File: src/rtl/pc_pkg.sv
// Shared types and sizing helpers for the fetch-stage PC generator.
package pc_pkg;
  localparam int XLEN_DEFAULT = 32;

  typedef enum logic {BOOT, RUN} state_t;

  typedef enum logic [2:0] {NONE, TRAP, BR, PRED, SEQ} src_t;

  function automatic int group_bytes(input int fetch_width);
    return 4 * fetch_width;
  endfunction

  // Bits of pc that select the starting lane inside a fetch group.
  function automatic int lane_off_w(input int fetch_width);
    return (fetch_width <= 1) ? 1 : $clog2(fetch_width);
  endfunction
endpackage

File: src/rtl/pc_gen_if.sv
// Fetch request bus between the PC generator (master) and instruction memory (slave).
interface pc_gen_if
  import pc_pkg::*;
#(
  parameter int XLEN        = XLEN_DEFAULT,
  parameter int FETCH_WIDTH = 1
);
  logic                   fetch_valid;
  logic                   fetch_ready;
  logic [XLEN-1:0]        pc_o;
  logic [FETCH_WIDTH-1:0] lane_mask_o;
  logic                   fetch_kill_o;
  logic                   misalign_o;

  modport master (
    output fetch_valid, pc_o, lane_mask_o, fetch_kill_o, misalign_o,
    input  fetch_ready
  );

  modport slave (
    input  fetch_valid, pc_o, lane_mask_o, fetch_kill_o, misalign_o,
    output fetch_ready
  );
endinterface

File: src/rtl/pc_gen.sv
// Fetch-group PC generator: trap > branch > predictor > sequential, 1-cycle redirect latency.
// Holds pc while the request is not accepted or stalled; trap/branch redirects override both and kill.
module pc_gen
  import pc_pkg::*;
#(
  parameter int              XLEN         = XLEN_DEFAULT,
  parameter logic [XLEN-1:0] RESET_VECTOR = '0,
  parameter int              FETCH_WIDTH  = 1
) (
  input  logic            clk,
  input  logic            rst,
  input  logic            trap_valid,
  input  logic [XLEN-1:0] trap_addr,
  input  logic            br_ctrl,
  input  logic [XLEN-1:0] br_addr,
  input  logic            pred_valid,
  input  logic [XLEN-1:0] pred_addr,
  input  logic            pc_stall,
  pc_gen_if.master        fetch
);
  localparam int GB = group_bytes(FETCH_WIDTH);

  state_t          state, state_nxt;
  src_t            src;
  logic [XLEN-1:0] pc, pc_nxt, seq, raw;
  logic            kill, kill_nxt, mis, mis_nxt, fire;

  assign seq = (pc & ~XLEN'(GB - 1)) + XLEN'(GB);

  always_ff @(posedge clk) begin
    if (rst) begin
      state <= BOOT;
      pc    <= RESET_VECTOR;
      kill  <= 1'b0;
      mis   <= 1'b0;
    end else begin
      state <= state_nxt;
      pc    <= pc_nxt;
      kill  <= kill_nxt;
      mis   <= mis_nxt;
    end
  end

  always_comb begin
    state_nxt = RUN;
    src       = NONE;
    raw       = pc;
    fire      = (state == RUN) && fetch.fetch_ready && !pc_stall;
    if (state == RUN) begin
      if (trap_valid) begin
        src = TRAP;
        raw = trap_addr;
      end else if (br_ctrl) begin
        src = BR;
        raw = br_addr;
      end else if (fire && pred_valid) begin
        src = PRED;
        raw = pred_addr;
      end else if (fire) begin
        src = SEQ;
        raw = seq;
      end
    end
    // pc and seq are already aligned, so forcing [1:0] only affects redirect targets.
    pc_nxt   = {raw[XLEN-1:2], 2'b00};
    kill_nxt = (src == TRAP) || (src == BR);
    mis_nxt  = ((src == TRAP) || (src == BR) || (src == PRED)) && (raw[1:0] != 2'b00);
  end

  assign fetch.fetch_valid  = (state == RUN);
  assign fetch.pc_o         = pc;
  assign fetch.fetch_kill_o = kill;
  assign fetch.misalign_o   = mis;

  generate
    if (FETCH_WIDTH == 1) begin : g_single
      assign fetch.lane_mask_o = 1'b1;
    end else begin : g_multi
      localparam int OW = lane_off_w(FETCH_WIDTH);
      logic [OW-1:0]          off;
      logic [FETCH_WIDTH-1:0] mask;
      assign off = pc[OW+1:2];
      always_comb begin
        mask = '0;
        for (int i = 0; i < FETCH_WIDTH; i++) mask[i] = (i >= int'(off));
      end
      assign fetch.lane_mask_o = mask;
    end
  endgenerate
endmodule

File: src/flat_wrapper.sv
// flat-port wrapper written by rule: the top's interface ports become plain ports
module pc_gen_flat import pc_pkg::*;
#(
  parameter int              XLEN         = XLEN_DEFAULT,
  parameter logic [XLEN-1:0] RESET_VECTOR = '0,
  parameter int              FETCH_WIDTH  = 1
)
  (clk, rst, trap_valid, trap_addr, br_ctrl, br_addr, pred_valid, pred_addr, pc_stall, fetch_fetch_valid, fetch_pc_o, fetch_lane_mask_o, fetch_fetch_kill_o, fetch_misalign_o, fetch_fetch_ready);
  pc_gen_if #(.XLEN(XLEN), .FETCH_WIDTH(FETCH_WIDTH)) fetch_i ();
  input  logic clk;
  input  logic rst;
  input  logic trap_valid;
  input  logic [XLEN-1:0] trap_addr;
  input  logic br_ctrl;
  input  logic [XLEN-1:0] br_addr;
  input  logic pred_valid;
  input  logic [XLEN-1:0] pred_addr;
  input  logic pc_stall;
  output wire logic [$bits(fetch_i.fetch_valid)-1:0] fetch_fetch_valid;
  output wire logic [$bits(fetch_i.pc_o)-1:0] fetch_pc_o;
  output wire logic [$bits(fetch_i.lane_mask_o)-1:0] fetch_lane_mask_o;
  output wire logic [$bits(fetch_i.fetch_kill_o)-1:0] fetch_fetch_kill_o;
  output wire logic [$bits(fetch_i.misalign_o)-1:0] fetch_misalign_o;
  input wire logic [$bits(fetch_i.fetch_ready)-1:0] fetch_fetch_ready;
  assign fetch_fetch_valid = fetch_i.fetch_valid;
  assign fetch_pc_o = fetch_i.pc_o;
  assign fetch_lane_mask_o = fetch_i.lane_mask_o;
  assign fetch_fetch_kill_o = fetch_i.fetch_kill_o;
  assign fetch_misalign_o = fetch_i.misalign_o;
  assign fetch_i.fetch_ready = fetch_fetch_ready;
  pc_gen #(.XLEN(XLEN), .RESET_VECTOR(RESET_VECTOR), .FETCH_WIDTH(FETCH_WIDTH)) u_core (.clk(clk), .rst(rst), .trap_valid(trap_valid), .trap_addr(trap_addr), .br_ctrl(br_ctrl), .br_addr(br_addr), .pred_valid(pred_valid), .pred_addr(pred_addr), .pc_stall(pc_stall), .fetch(fetch_i));
endmodule
File: config.mk
export PLATFORM = asap7
export DESIGN_NAME = pc_gen_flat
export DESIGN_NICKNAME = d
export VERILOG_FILES = /design/src/rtl/pc_pkg.sv /design/src/rtl/pc_gen_if.sv /design/src/rtl/pc_gen.sv /design/src/flat_wrapper.sv
export SDC_FILE = /design/constraint.sdc
export NUM_CORES = 1
export LEC_CHECK = 0
export BUFFER_PORTS_ARGS = -buffer_cell BUFx2_ASAP7_75t_R
export CAP_MARGIN = 15
export CORE_AREA = 1 1 10.9 11.1
export CORNER = BC
export CTS_CLUSTER_DIAMETER = 25
export DETAILED_ROUTE_END_ITERATION = 7
export DIE_AREA = 0 0 11.9 12.1
export GPL_TIMING_DRIVEN = 0
export PLACE_DENSITY = 0.76
export SLEW_MARGIN = 20
export SYNTH_ARGS = -nofsm -noshare
export SYNTH_HDL_FRONTEND = slang
export SYNTH_SLANG_ARGS = --single-unit
File: constraint.sdc
# times in ps, capacitances in fF
create_clock -name clk -period 640 [get_ports clk]
set_input_delay 96 -clock clk [delete_from_list [all_inputs] [get_ports clk]]
set_output_delay 96 -clock clk [all_outputs]
set_load 2 [all_outputs]
# Word-level counts from Yosys, hierarchy flattened
# Cells that the tools add are included.
dict set report classes {
  n_addsub 1
  n_reduce_logical 10
  n_mux 11
  eq_ne 3
}
# operator n
set ops {}
lappend ops {{$mux 32} 5}
lappend ops {{$add 32x3->32 const B} 1}
lappend ops {{$mux 3} 5}
lappend ops {{$eq 3x2->1 const B} 2}
lappend ops {{$logic_and 1x1->1} 4}
lappend ops {{$reduce_bool 4->1} 1}
lappend ops {{$eq 3x1->1 const B} 1}
lappend ops {{$logic_or 1x1->1} 2}
lappend ops {{$reduce_and 2->1} 1}
lappend ops {{$reduce_bool 2->1} 1}
lappend ops {{$logic_not 1->1} 1}
lappend ops {{$mux 1} 1}
dict set report word_totals {
  input_bits 103
  reg_bits 35
  wordCells 30
  output_inout_bits 36
}

# Logic depth before layout (Yosys ltp)
# Gate-level depths: netlist of run 1.
dict set report depth {
  word_depth 11
  depth_mapped 9
  ltp_nobuf 6
}

# Least setup slack after synthesis of run 1
# Ideal clock, no wire load.
dict set report synth_timing {
  path_kind {input to register}
  from {input pred_valid}
  to {register u_core.pc[12] (netlist: u_core.fetch.pc_o[12])}
  cell_stages 7
  required_time_ps 624.8
  n_path_buf 1
  setup_ps 15.2
  slack_ps 390.7
  t_arrival_ps 234.1
  cell_sequence {INVx1 OR4x1 BUFx4f OR3x1 OA211x2 OAI21x1 OA211x2}
}
dict set report synth_via {
  elab_chain_len 4
  elab_cells_between_ends 6
  classes_between {3 x mux; 3 x reduce/logical}
}
# item line_no
set synth_rtl {}
lappend synth_rtl {{start, declared} flat_wrapper.sv:16} ;# input logic pred_valid;
lappend synth_rtl {{$logic_and 1x1->1 (*)} pc_gen.sv:56} ;# end else if (fire && pred_valid) begin
lappend synth_rtl {{$mux 32} pc_gen.sv:56}
lappend synth_rtl {{$mux 32} pc_gen.sv:53} ;# end else if (br_ctrl) begin
lappend synth_rtl {{$mux 32} pc_gen.sv:50} ;# if (trap_valid) begin
lappend synth_rtl {{end signal, assigned} pc_gen.sv:38} ;# pc <= pc_nxt;
lappend synth_rtl {{end, declared} pc_gen.sv:25} ;# logic [XLEN-1:0] pc, pc_nxt, seq, raw;
# Mark *: on every way between the ends. The rest lies on a longest branch, timed or not.
# A chain may end at the register's enable or synchronous reset.

# Final worst setup path of run 1
dict set report layout_timing {
  from {register u_core.pc[7] (netlist: u_core.fetch.pc_o[7])}
  to {register u_core.pc[22] (netlist: u_core.fetch.pc_o[22])}
}
dict set report layout_via {
  elab_chain_len 5
}
# item line_no
set layout_rtl {}
lappend layout_rtl {{$add 32x3->32} pc_gen.sv:28} ;# assign seq = (pc & ~XLEN'(GB - 1)) + XLEN'(GB);
lappend layout_rtl {{$mux 32} pc_gen.sv:59} ;# end else if (fire) begin
lappend layout_rtl {{$mux 32} pc_gen.sv:56}
lappend layout_rtl {{$mux 32} pc_gen.sv:53}
lappend layout_rtl {{$mux 32} pc_gen.sv:50}
# No other way between the ends. The select of a mux whose other input is x is not followed.

==> flow_summary_export.csv, run 1 <==
group,metric,value,unit
status,status,"finished clean",
sta,relSlewSlack,81.5,%
floorplan,core,98.2,um2
route,drt-initial-drc-count,128,
layout,area_delta_synth_final,29.1,%
pwr,ir_drop,1.09,mV
clocking,clk_pin_slew_worst_paths,26,ps
setup_path,r2r_slack,383,ps
grt,track_usage,11.6,%
synth,synth-seq-cells,33,
route,wl,1.39,mm
setup_path,reg2reg_from,"u_core.fetch.pc_o[7]",
clocking,cts_buffer_depth,2,
route,dr.pass1.iters,4,
place,hpwl,1.08,mm
run,drv_cap,0,
sta,rsz0062_at_grt,"false",
layout,final_common_cell,"BUFx2",
synth,async_flop_share,0,%
place,place_area,54.7,um2
sta,timing.final.ws_setup,383,ps
sta,tightest_slew,59.3,ps
sta,slew_viol_final,0,
layout,layout_common_cells,"166 x BUFx2, 51 x INVx1, 34 x AO21x1, 33 x DFFHQNx1, 29 x OA21x2",
synth,synth_area,42.9,um2
sta,fmax,3.89,GHz
setup_path,startpoint,"u_core.fetch.pc_o[7]",
clocking,cts_hold_buf,0,
grt,grt_max_degree,11,
floorplan,initial_core_util,43.6,%
layout,postLayoutCoreUtil,56.3,%
route,post-route-drc-count,0,
setup_path,worstSetupPathType,"reg -> reg",
clocking,clock_latency,39,ps
synth,synth_xor_area_share,3.37,%
route,wl_per_cell,2.37,um
place,numPortBuffers,133,
setup_path,crit_end,"u_core.fetch.pc_o[22]",
layout,stdcell_area,55.3,um2
sta,fin_tns_setup,0,ps
synth,synth-compound-area-share,43.4,%
synth,yosys.area_share.simple,18.5,%
synth,netlist-cell-type-count,36,
setup_path,required,672,ps
route,viasPerCell,7.48,
sta,fin_crit,257,ps
clocking,h-tree-depth,2,
floorplan,die_area,144,um2
route,ant_nets,0,
setup_path,cpPeakStageDelay,56,ps
synth,syn_avg_cell_area,0.116,um2
setup_path,worstReg2RegEnd,"u_core.fetch.pc_o[22]",
clocking,cts_buffers,5,
floorplan,io_pins,139,
pwr,leakage,31.1,nW
synth,syn_inst,370,
synth,yosys_most_used_dff,"DFFHQNx1",
clocking,cts_root_buf,"BUFx2",
layout,fin_nets,614,
floorplan,die-height,12.1,um
floorplan,die_w,11.9,um
setup_path,reg2reg_depth,8,
clocking,cts_tree,"done",
grt,grt_pass1_vias,4233,
pwr,total_power,0.224,mW
layout,diodes,0,
sta,setup_viol,0,
sta,period_share,40.2,%
clocking,postCtsSetupRepairBufs,0,
clocking,cts.sinks,33,
setup_path,cp-start-kind,"flip-flop",
synth,synthAdderAreaFrac,0,%
layout,layout-drive-gt1-share,49.9,%
clocking,cts_resized,0,
sta,skew,3.67,ps
sta,finalHoldViolCount,0,
grt,overflow,0,
synth,synth_comb_area_leader,"compound AO/OA/AOI/OAI gates",
grt,grt_pass1_wl,2.11,mm
floorplan,rows,37,
place,dp_worst_setup_slack,357,ps
synth,synth_warnings,1,
setup_path,endpoint_kind,"flip-flop",
route,vias,4378,
synth,ys_seq_area_share,22.5,%
hold_path,min_path_type,"reg -> reg",
pwr,power_density,4050,nW/um2
setup_path,worst-path-max-fanout,10,
setup_path,worstPathArrival,290,ps
setup_path,path_cells,"OR4x2, OR3x1, BUFx6f, BUFx12f, OR4x1, OA211x2, OAI21x1, AO32x2",
place,gp_congestion,0.585,
setup_path,worst_path_max_delay_cell,"DFFHQNx1",
==> metrics by stage <==
step,hold slack (ps),instances
final,52.8,585
after global routing,55.4,585
after CTS,52.0,585
after detailed placement,51.1,578
after global placement,50.0,578
after floorplan,47.3,371
==> area by class of cell <==
type,count,area (um2)
Tap cell,74,2.16
Buffer,34,2.93
Fill cell,575,42.9
Sequential cell,33,9.62
Clock buffer,7,0.554
Tie cell,3,0.131
Multi-Input combinational cell,250,28.0
Inverter,51,2.23
Timing Repair Buffer,133,9.70
==> kinds of logic after synthesis <==
logic type             count (synthesis)
AO/OA/AOI/OAI                        156
XOR/XNOR                               9
buffers and inverters                 85
flip-flops                            33
other                                  2
AND/OR/NAND/NOR                       85
==> Yosys cell counts, types with 2 or more instances <==
master | number | area (um2)
XNOR2x2 | 8 | 1.28
OA31x2 | 2 | 0.437
AOI221x1 | 7 | 1.43
OR5x1 | 5 | 0.583
AOI21x1 | 16 | 1.87
BUFx6f | 2 | 0.292
AND2x2 | 7 | 0.612
NAND2x1 | 10 | 0.875
AO221x1 | 23 | 3.35
OR4x2 | 3 | 0.350
NOR2x1 | 7 | 0.612
OAI21x1 | 13 | 1.52
BUFx4 | 2 | 0.204
OA211x2 | 25 | 2.92
OA21x2 | 29 | 2.96
OR4x1 | 13 | 1.33
DFFHQNx1 | 33 | 9.62
BUFx2 | 27 | 1.97
INVx1 | 51 | 2.23
AND3x1 | 10 | 0.875
OR2x2 | 4 | 0.350
AO21x1 | 34 | 2.97
AOI211x1 | 3 | 0.525
OR3x1 | 24 | 2.10
==> report_power, final <==
group | switching (mW) | internal (mW) | total (mW) | leakage [nW]
combinational | 0.0396 | 0.0464 | 0.0861 | 25.4
clock | 0.0280 | 0.0163 | 0.0443 | 0.348
sequential | 0.00871 | 0.0847 | 0.0935 | 5.30
==> registers in the layout, indices dropped and copies added (netlist names) <==
name and cells:
u_core.fetch.pc_o 30, u_core.fetch.misalign_o 1, u_core.fetch.fetch_kill_o 1, u_core.fetch.fetch_valid 1
==> worst min-delay path by stage <==
stage,start,endpoint,depth (start not counted)
after floorplan,u_core.fetch.pc_o[30],u_core.fetch.pc_o[30],1
after global placement,u_core.fetch.pc_o[30],u_core.fetch.pc_o[30],1
after detailed placement,u_core.fetch.pc_o[30],u_core.fetch.pc_o[30],1
after CTS,u_core.fetch.pc_o[30],u_core.fetch.pc_o[30],1
after global routing,u_core.fetch.fetch_valid,u_core.fetch.fetch_kill_o,2
final,u_core.fetch.pc_o[30],u_core.fetch.pc_o[30],1
==> worst max-delay path, delay by kind of cell, from the launching register on <==
family,cells,cell delay [ps]
flip-flops,1,56
AO/OA/AOI/OAI,3,57
buffers and inverters,2,34
AND/OR/NAND/NOR,3,97
==> routing by layer <==
layer / routed length, um / vias to the layer above / GRT usage, %
M2: 478 / 2273 / 25.7
M3: 653 / 386 / 23.2
M1: - / 1636 / -
M7: 0 / - / 0
M6: 0 / 0 / 0
M5: 76 / 0 / 4.09
M4: 178 / 83 / 3.62
Note: power is estimated with default switching activity, not from simulation.
==> inputs of run 2 (changes only) <==
--- a/config.mk
+++ b/config.mk
@@ -5,15 +5,16 @@
 export SDC_FILE = /design/constraint.sdc
 export NUM_CORES = 1
 export LEC_CHECK = 0
+export ABC_AREA = 1
 export BUFFER_PORTS_ARGS = -buffer_cell BUFx2_ASAP7_75t_R
 export CAP_MARGIN = 15
-export CORE_AREA = 1 1 10.9 11.1
+export CORE_AREA = 1 1 11.8 12
 export CORNER = BC
 export CTS_CLUSTER_DIAMETER = 25
 export DETAILED_ROUTE_END_ITERATION = 7
-export DIE_AREA = 0 0 11.9 12.1
+export DIE_AREA = 0 0 12.8 13
 export GPL_TIMING_DRIVEN = 0
-export PLACE_DENSITY = 0.76
+export PLACE_DENSITY = 0.74
 export SLEW_MARGIN = 20
 export SYNTH_ARGS = -nofsm -noshare
 export SYNTH_HDL_FRONTEND = slang
==> constraint.sdc (replaced) <==
# times in ps, capacitances in fF
create_clock -name clk -period 238 [get_ports clk]
set_input_delay 35.7 -clock clk [delete_from_list [all_inputs] [get_ports clk]]
set_output_delay 35.7 -clock clk [all_outputs]
set_load 2 [all_outputs]
==> run 2 against run 1 <==
Clock skew decreased by 0.32 ps. Sequential power grew to 2.7 times the previous value. Wire length increased by 3.4%. First-iteration DRC count shrank 88%. Largest cell class unchanged. Largest power group is now combinational logic. Highest routed layer unchanged.
==> flow_summary_export.csv, run 2 <==
group,metric,value,unit
synth,synth_common_cells,"64 x AOI21x1, 60 x INVx1, 47 x NAND2x1, 46 x OAI21x1, 41 x NOR2x1",
layout,final_common_cell,"BUFx2",
route,drt-initial-drc-count,15,
setup_path,worstPathArrival,241,ps
floorplan,initial_core_util,44.1,%
pwr,leakage,35.4,nW
grt,track_usage,10.6,%
layout,fin_nets,712,
setup_path,worst-path-max-fanout,5,
setup_path,required,274,ps
place,hpwl,1.20,mm
grt,grt_pass1_wl,2.20,mm
route,viasPerCell,6.62,
route,ant_nets,0,
floorplan,die_area,166,um2
synth,ys_seq_area_share,18.8,%
synth,syn_avg_cell_area,0.109,um2
route,wl_per_cell,2.08,um
grt,grt_max_degree,12,
sta,timing.final.ws_setup,32.9,ps
route,top_layer,"M5",
run,drv_cap,0,
synth,synth_top_cell_by_area,"DFFHQNx1",
place,gp_congestion,0.621,
synth,netlist-cell-type-count,32,
clocking,cts_tree,"done",
pwr,pwr-share-comb,37.7,%
pwr,p_int,0.449,mW
route,post-route-drc-count,0,
route,wl_m3,694,um
clocking,cts_buffers,5,
sta,slew_viol_final,0,
synth,yosysTopAreaCellShare,18.8,%
sta,tightest_slew,75.8,ps
sta,period_share,86.2,%
clocking,h-tree-depth,2,
layout,area_delta_synth_final,25.5,%
pwr,seqPwrFrac,36.9,%
pwr,clock_power_share,25.4,%
synth,yosysMostFrequentCell,"AOI21x1",
route,vias,4565,
floorplan,io_pins,139,
synth,async_flop_share,0,%
pwr,ir_drop,4.58,mV
hold_path,min_path_type,"in -> reg",
route,wirelength_m2,526,um
sta,fmax,4.88,GHz
sta,fin_tns_setup,0,ps
sta,fin_crit,205,ps
synth,synth-seq-cells,33,
synth,synth-compound-area-share,41.2,%
clocking,cts_resized,0,
clocking,cts_root_buf,"BUFx4",
clocking,cts_hold_buf,0,
sta,finalHoldViolCount,0,
synth,synth_comb_area_leader,"compound AO/OA/AOI/OAI gates",
floorplan,rows,40,
synth,synth_warnings,1,
synth,synth_area,51.1,um2
floorplan,die_w,12.8,um
layout,postLayoutCoreUtil,55.3,%
route,dr.pass1.iters,3,
place,dp_worst_setup_slack,32.2,ps
synth,synth_xor_area_share,3.85,%
layout,diodes,0,
place,numPortBuffers,133,
synth,yosys.area_share.simple,24.5,%
synth,synthTopCellsByArea,"DFFHQNx1 19%, AOI21x1 15%, OAI21x1 10%",
clocking,cts.sinks,33,
pwr,switchingPower,0.248,mW
clocking,cts_buffer_depth,2,
layout,layout_common_cells,"152 x BUFx2, 64 x AOI21x1, 60 x INVx1, 47 x NAND2x1, 46 x OAI21x1",
synth,synthAdderAreaFrac,0,%
setup_path,endpoint_kind,"flip-flop",
clocking,clock_latency,43,ps
pwr,switching_share,35.6,%
synth,yosys_most_used_dff,"DFFHQNx1",
route,routed-wl-m4,124,um
route,wl,1.43,mm
layout,largest_reg_flops,30,
clocking,postCtsSetupRepairBufs,0,
grt,overflow,0,
sta,skew,3.35,ps
sta,setup_viol,0,
status,status,"finished clean",
floorplan,die-height,13,um
sta,rsz0062_at_grt,"false",
setup_path,cp-start-kind,"flip-flop",
pwr,power_density,10900,nW/um2
grt,grt_pass1_vias,4581,
setup_path,worstSetupPathType,"reg -> reg",
synth,syn_inst,468,
layout,layout-drive-gt1-share,42.3,%
clocking,clk_pin_slew_worst_paths,17,ps
sta,relSlewSlack,76.3,%
floorplan,core,116,um2
[run 2: changes by cell type after synthesis, moves of 12 or more]
cell,change
AOI21x1,+48
NAND2x1,+37
NOR2x1,+34
OAI21x1,+33
OA211x2,-24
OR3x1,-23
AO221x1,-15
OR4x1,-12
[run 2: power by group through the flow]
stage | sequential (mW) | combinational, mW | clock [mW]
floorplan | 0.260 | 0.184 | 0
global placement | 0.263 | 0.260 | 0
detailed placement | 0.264 | 0.263 | 0
CTS | 0.257 | 0.263 | 0.176
global route | 0.258 | 0.274 | 0.183
finish | 0.257 | 0.263 | 0.177
[run 2: path summary, 6_finish.rpt]
| check | end | slack, ps | cells after the start | from |
|---|---|---|---|---|
| setup reg to reg | u_core.fetch.pc_o[30] | 33 | 10 | u_core.fetch.pc_o[18] |
| hold reg to reg | u_core.fetch.fetch_kill_o | 47 | 2 | u_core.fetch.fetch_valid |
| hold / removal | u_core.fetch.pc_o[16] | 9 | 3 | trap_addr[16] |
| setup / recovery | u_core.fetch.pc_o[30] | 33 | 10 | u_core.fetch.pc_o[18] |
[run 2: metal layers]
| metal | vias up | global-route usage, % |
|---|---|---|
| M7 | - | 0 |
| M6 | 0 | 0 |
| M5 | 0 | 4.49 |
| M4 | 93 | 2.92 |
| M3 | 288 | 21.6 |
| M2 | 2389 | 22.4 |
| M1 | 1795 | - |
[run 2: worst max-delay path, stage by stage, from the launching register on]
cell and delay, ps:
DFFHQNx1 59, NOR2x2 22, NAND2x2 17, NOR2x1 20, NAND2x1 20, NOR2x2 12
INVx2 9, NAND2x1 8, AOI21x1 10, OAI21x1 9, AOI21x1 9
[run 2: kinds of logic (layout without fill, tap and decap cells)]
kind of cell              count (synthesis)  in the layout
AOI/OAI and AO/OA                       192            192
and+or+nand+nor                         129            129
buffers and inverters                   100            241
DFF                                      33             33
xor gates and xnor gates                 12             12
other                                     2              3
[run 2: cell type report]
type / count / area (um2)
sequential: 33 / 9.62
multi-input combinational: 333 / 35.5
timing repair buffer: 133 / 9.70
tie: 3 / 0.131
tap: 80 / 2.33
clock inverter: 1 / 0.102
clock buffer: 7 / 0.860
buffer: 31 / 2.64
inverter: 69 / 3.24
fill: 677 / 51.9
[run 2: stage by stage]
stage               hold slack, ps  cell area, um2  instances  total power [mW]
finish                        8.96            64.2        690             0.696
CTS                           8.65            64.2        690             0.696
floorplan                     40.8            51.2        469             0.444
global route                  8.16            64.2        690             0.715
detailed placement            47.4            63.2        682             0.526
global placement              47.4            63.2        682             0.523
==> inputs of run 3 (changes only) <==
--- a/config.mk
+++ b/config.mk
@@ -8,13 +8,15 @@
 export ABC_AREA = 1
 export BUFFER_PORTS_ARGS = -buffer_cell BUFx2_ASAP7_75t_R
 export CAP_MARGIN = 15
-export CORE_AREA = 1 1 11.8 12
+export CORE_AREA = 1 1 11 11.2
 export CORNER = BC
+export CTS_BUF_LIST = BUFx4_ASAP7_75t_R
 export CTS_CLUSTER_DIAMETER = 25
 export DETAILED_ROUTE_END_ITERATION = 7
-export DIE_AREA = 0 0 12.8 13
+export DIE_AREA = 0 0 12 12.2
 export GPL_TIMING_DRIVEN = 0
-export PLACE_DENSITY = 0.74
+export PLACE_DENSITY = 0.84
+export RECOVER_POWER = 25
 export SLEW_MARGIN = 20
 export SYNTH_ARGS = -nofsm -noshare
 export SYNTH_HDL_FRONTEND = slang
==> run 3 against run 2 <==
Clock power shrank 24%. Sequential power about the same. Hold slack improved by 0.44 ps. Clock skew down 0.60 ps. Wire length shrank 5.0%. Flip-flop and latch count stayed put. Total power shrank 6.3%. Cell count decreased by 0.87%. Worst setup slack worse by 1.7 ps. Clock-buffer cell count shrank 2. Register-to-register slack got worse by 2 ps. Global-route usage is 0.72 points higher. Critical endpoint is now u_core.fetch.pc_o[19]. Highest routed layer unchanged.
==> flow_summary_export.csv, run 3 (synthesis results as in run 2) <==
group,metric,value,unit
status,status,"finished clean",
pwr,total_power,0.653,mW
place,gp_congestion,0.621,
pwr,leakage,35.0,nW
setup_path,worstPathArrival,241,ps
route,viasPerCell,6.67,
sta,rsz0062_at_grt,"false",
layout,area_delta_synth_final,24.6,%
run,drv_cap,0,
setup_path,crit_buf_inv,1,
clocking,clk_pin_slew_worst_paths,17,ps
floorplan,rows,37,
clocking,h-tree-depth,2,
sta,skew,2.75,ps
hold_path,hp-start,"trap_addr[15]",
setup_path,cpPeakStageDelay,54,ps
sta,slew_viol_final,0,
floorplan,core,99.3,um2
sta,period_share,86.9,%
setup_path,cpLargestDelayFamily,"simple AND/OR/NAND/NOR gates",
floorplan,die-height,12.2,um
sta,fin_tns_setup,0,ps
floorplan,initial_core_util,51.5,%
hold_path,min_path_type,"in -> reg",
sta,fmax,4.84,GHz
grt,grt_pass1_vias,4499,
grt,grt_max_degree,11,
layout,final_common_cell,"BUFx2",
place,hpwl,1.13,mm
floorplan,die_w,12,um
clocking,cts_buffers,5,
setup_path,reg2reg_from,"u_core.fetch.pc_o[2]",
clocking,cts_resized,0,
floorplan,io_pins,139,
route,ant_nets,0,
layout,fin_nets,712,
setup_path,worst_path_max_delay_cell,"DFFHQNx1",
setup_path,worstReg2RegEnd,"u_core.fetch.pc_o[19]",
route,vias,4559,
setup_path,worst-path-max-fanout,5,
pwr,ir_drop,3.45,mV
setup_path,worstSetupPathType,"reg -> reg",
sta,tightest_slew,77.6,ps
place,numPortBuffers,133,
route,drt-initial-drc-count,39,
route,wl_m3,656,um
clocking,cts_root_buf,"BUFx4",
route,wl_per_cell,1.99,um
sta,finalHoldViolCount,0,
clocking,cts_tree,"done",
grt,overflow,0,
setup_path,required,272,ps
layout,layout-drive-gt1-share,42.1,%
layout,largest_reg_flops,30,
route,routed-wl-m4,144,um
clocking,cts.sinks,33,
setup_path,cp.depth,10,
sta,relSlewSlack,75.8,%
grt,grt_pass1_wl,2.12,mm
setup_path,startpoint,"u_core.fetch.pc_o[2]",
clocking,cts_hold_buf,0,
layout,layout_common_cells,"153 x BUFx2, 64 x AOI21x1, 61 x INVx1, 47 x NAND2x1, 46 x OAI21x1",
route,dr.pass1.iters,4,
pwr,power_density,10200,nW/um2
clocking,cts_buffer_depth,2,
setup_path,path_cells,"NOR2x2, NAND2x2, NOR2x1, NAND2x2, INVx3, NAND2x1, NAND2x1, AOI21x1, OAI21x1, AOI21x1",
setup_path,endpoint_kind,"flip-flop",
setup_path,r2r_slack,31,ps
route,post-route-drc-count,0,
sta,fin_crit,207,ps
setup_path,crit_end,"u_core.fetch.pc_o[19]",
clocking,postCtsSetupRepairBufs,0,
layout,diodes,0,
grt,track_usage,11.3,%
route,wirelength_m2,468,um
clocking,clock_latency,43,ps
layout,nFillCells,549,
setup_path,reg2reg_depth,10,
sta,setup_viol,0,
route,wl,1.36,mm
floorplan,die_area,146,um2
setup_path,cp-start-kind,"flip-flop",
[run 3: metal layers]
layer	share of wire, %	vias up	track usage [%]
M7	0	-	0
M6	0	0	0
M5	6.9	0	5.17
M4	11	88	2.97
M3	48	348	23.4
M2	34	2327	23.3
M1	-	1796	-
[run 3: area by class of cell]
type | count | area [um2] | share of cell area, %
Multi-Input combinational cell | 333 | 35.5 | 55.8
Timing Repair Buffer | 133 | 9.70 | 15.2
Sequential cell | 33 | 9.62 | 15.1
Inverter | 69 | 3.22 | 5.06
Buffer | 31 | 2.62 | 4.12
Tap cell | 74 | 2.16 | 3.39
Clock buffer | 5 | 0.510 | 0.801
Clock inverter | 3 | 0.175 | 0.275
Tie cell | 3 | 0.131 | 0.206
[run 3: where the power goes]
part	leakage (nW)	switching (mW)	internal, mW	total (mW)
clock network	0.478	0.0798	0.0544	0.134
registers	5.29	0.0278	0.229	0.257
logic	29.3	0.134	0.128	0.261
total	35.0	0.241	0.411	0.653
[run 3: worst min-delay path: cells and delay by family]
kind,cells,cell delay (ps)
AOI/OAI and AO/OA,2,17
buffers and inverters,1,12
[run 3: how the worst min path moves through the flow]
stage / end / slack, ps / depth (start not counted)
after global placement: u_core.fetch.fetch_kill_o / 47 / 2
after detailed placement: u_core.fetch.fetch_kill_o / 47 / 2
after CTS: u_core.fetch.pc_o[10] / 9 / 3
after floorplan: u_core.fetch.pc_o[10] / 41 / 2
after global routing: u_core.fetch.pc_o[15] / 8 / 3
final: u_core.fetch.pc_o[15] / 9 / 3
[run 3: metrics by stage]
stage / util (%) / worst slack, ps / instance area [um2] / std cells / hold slack, ps
CTS: 64.2 / 34.9 / 63.7 / 684 / 9.03
global placement: 63.5 / 33.1 / 63.0 / 676 / 47.2
detailed placement: 63.5 / 32.1 / 63.0 / 676 / 47.1
global route: 64.2 / 24.4 / 63.7 / 684 / 8.43
floorplan: - / 44.3 / 51.2 / 469 / 40.8
finish: 64.2 / 31.2 / 63.7 / 684 / 9.39
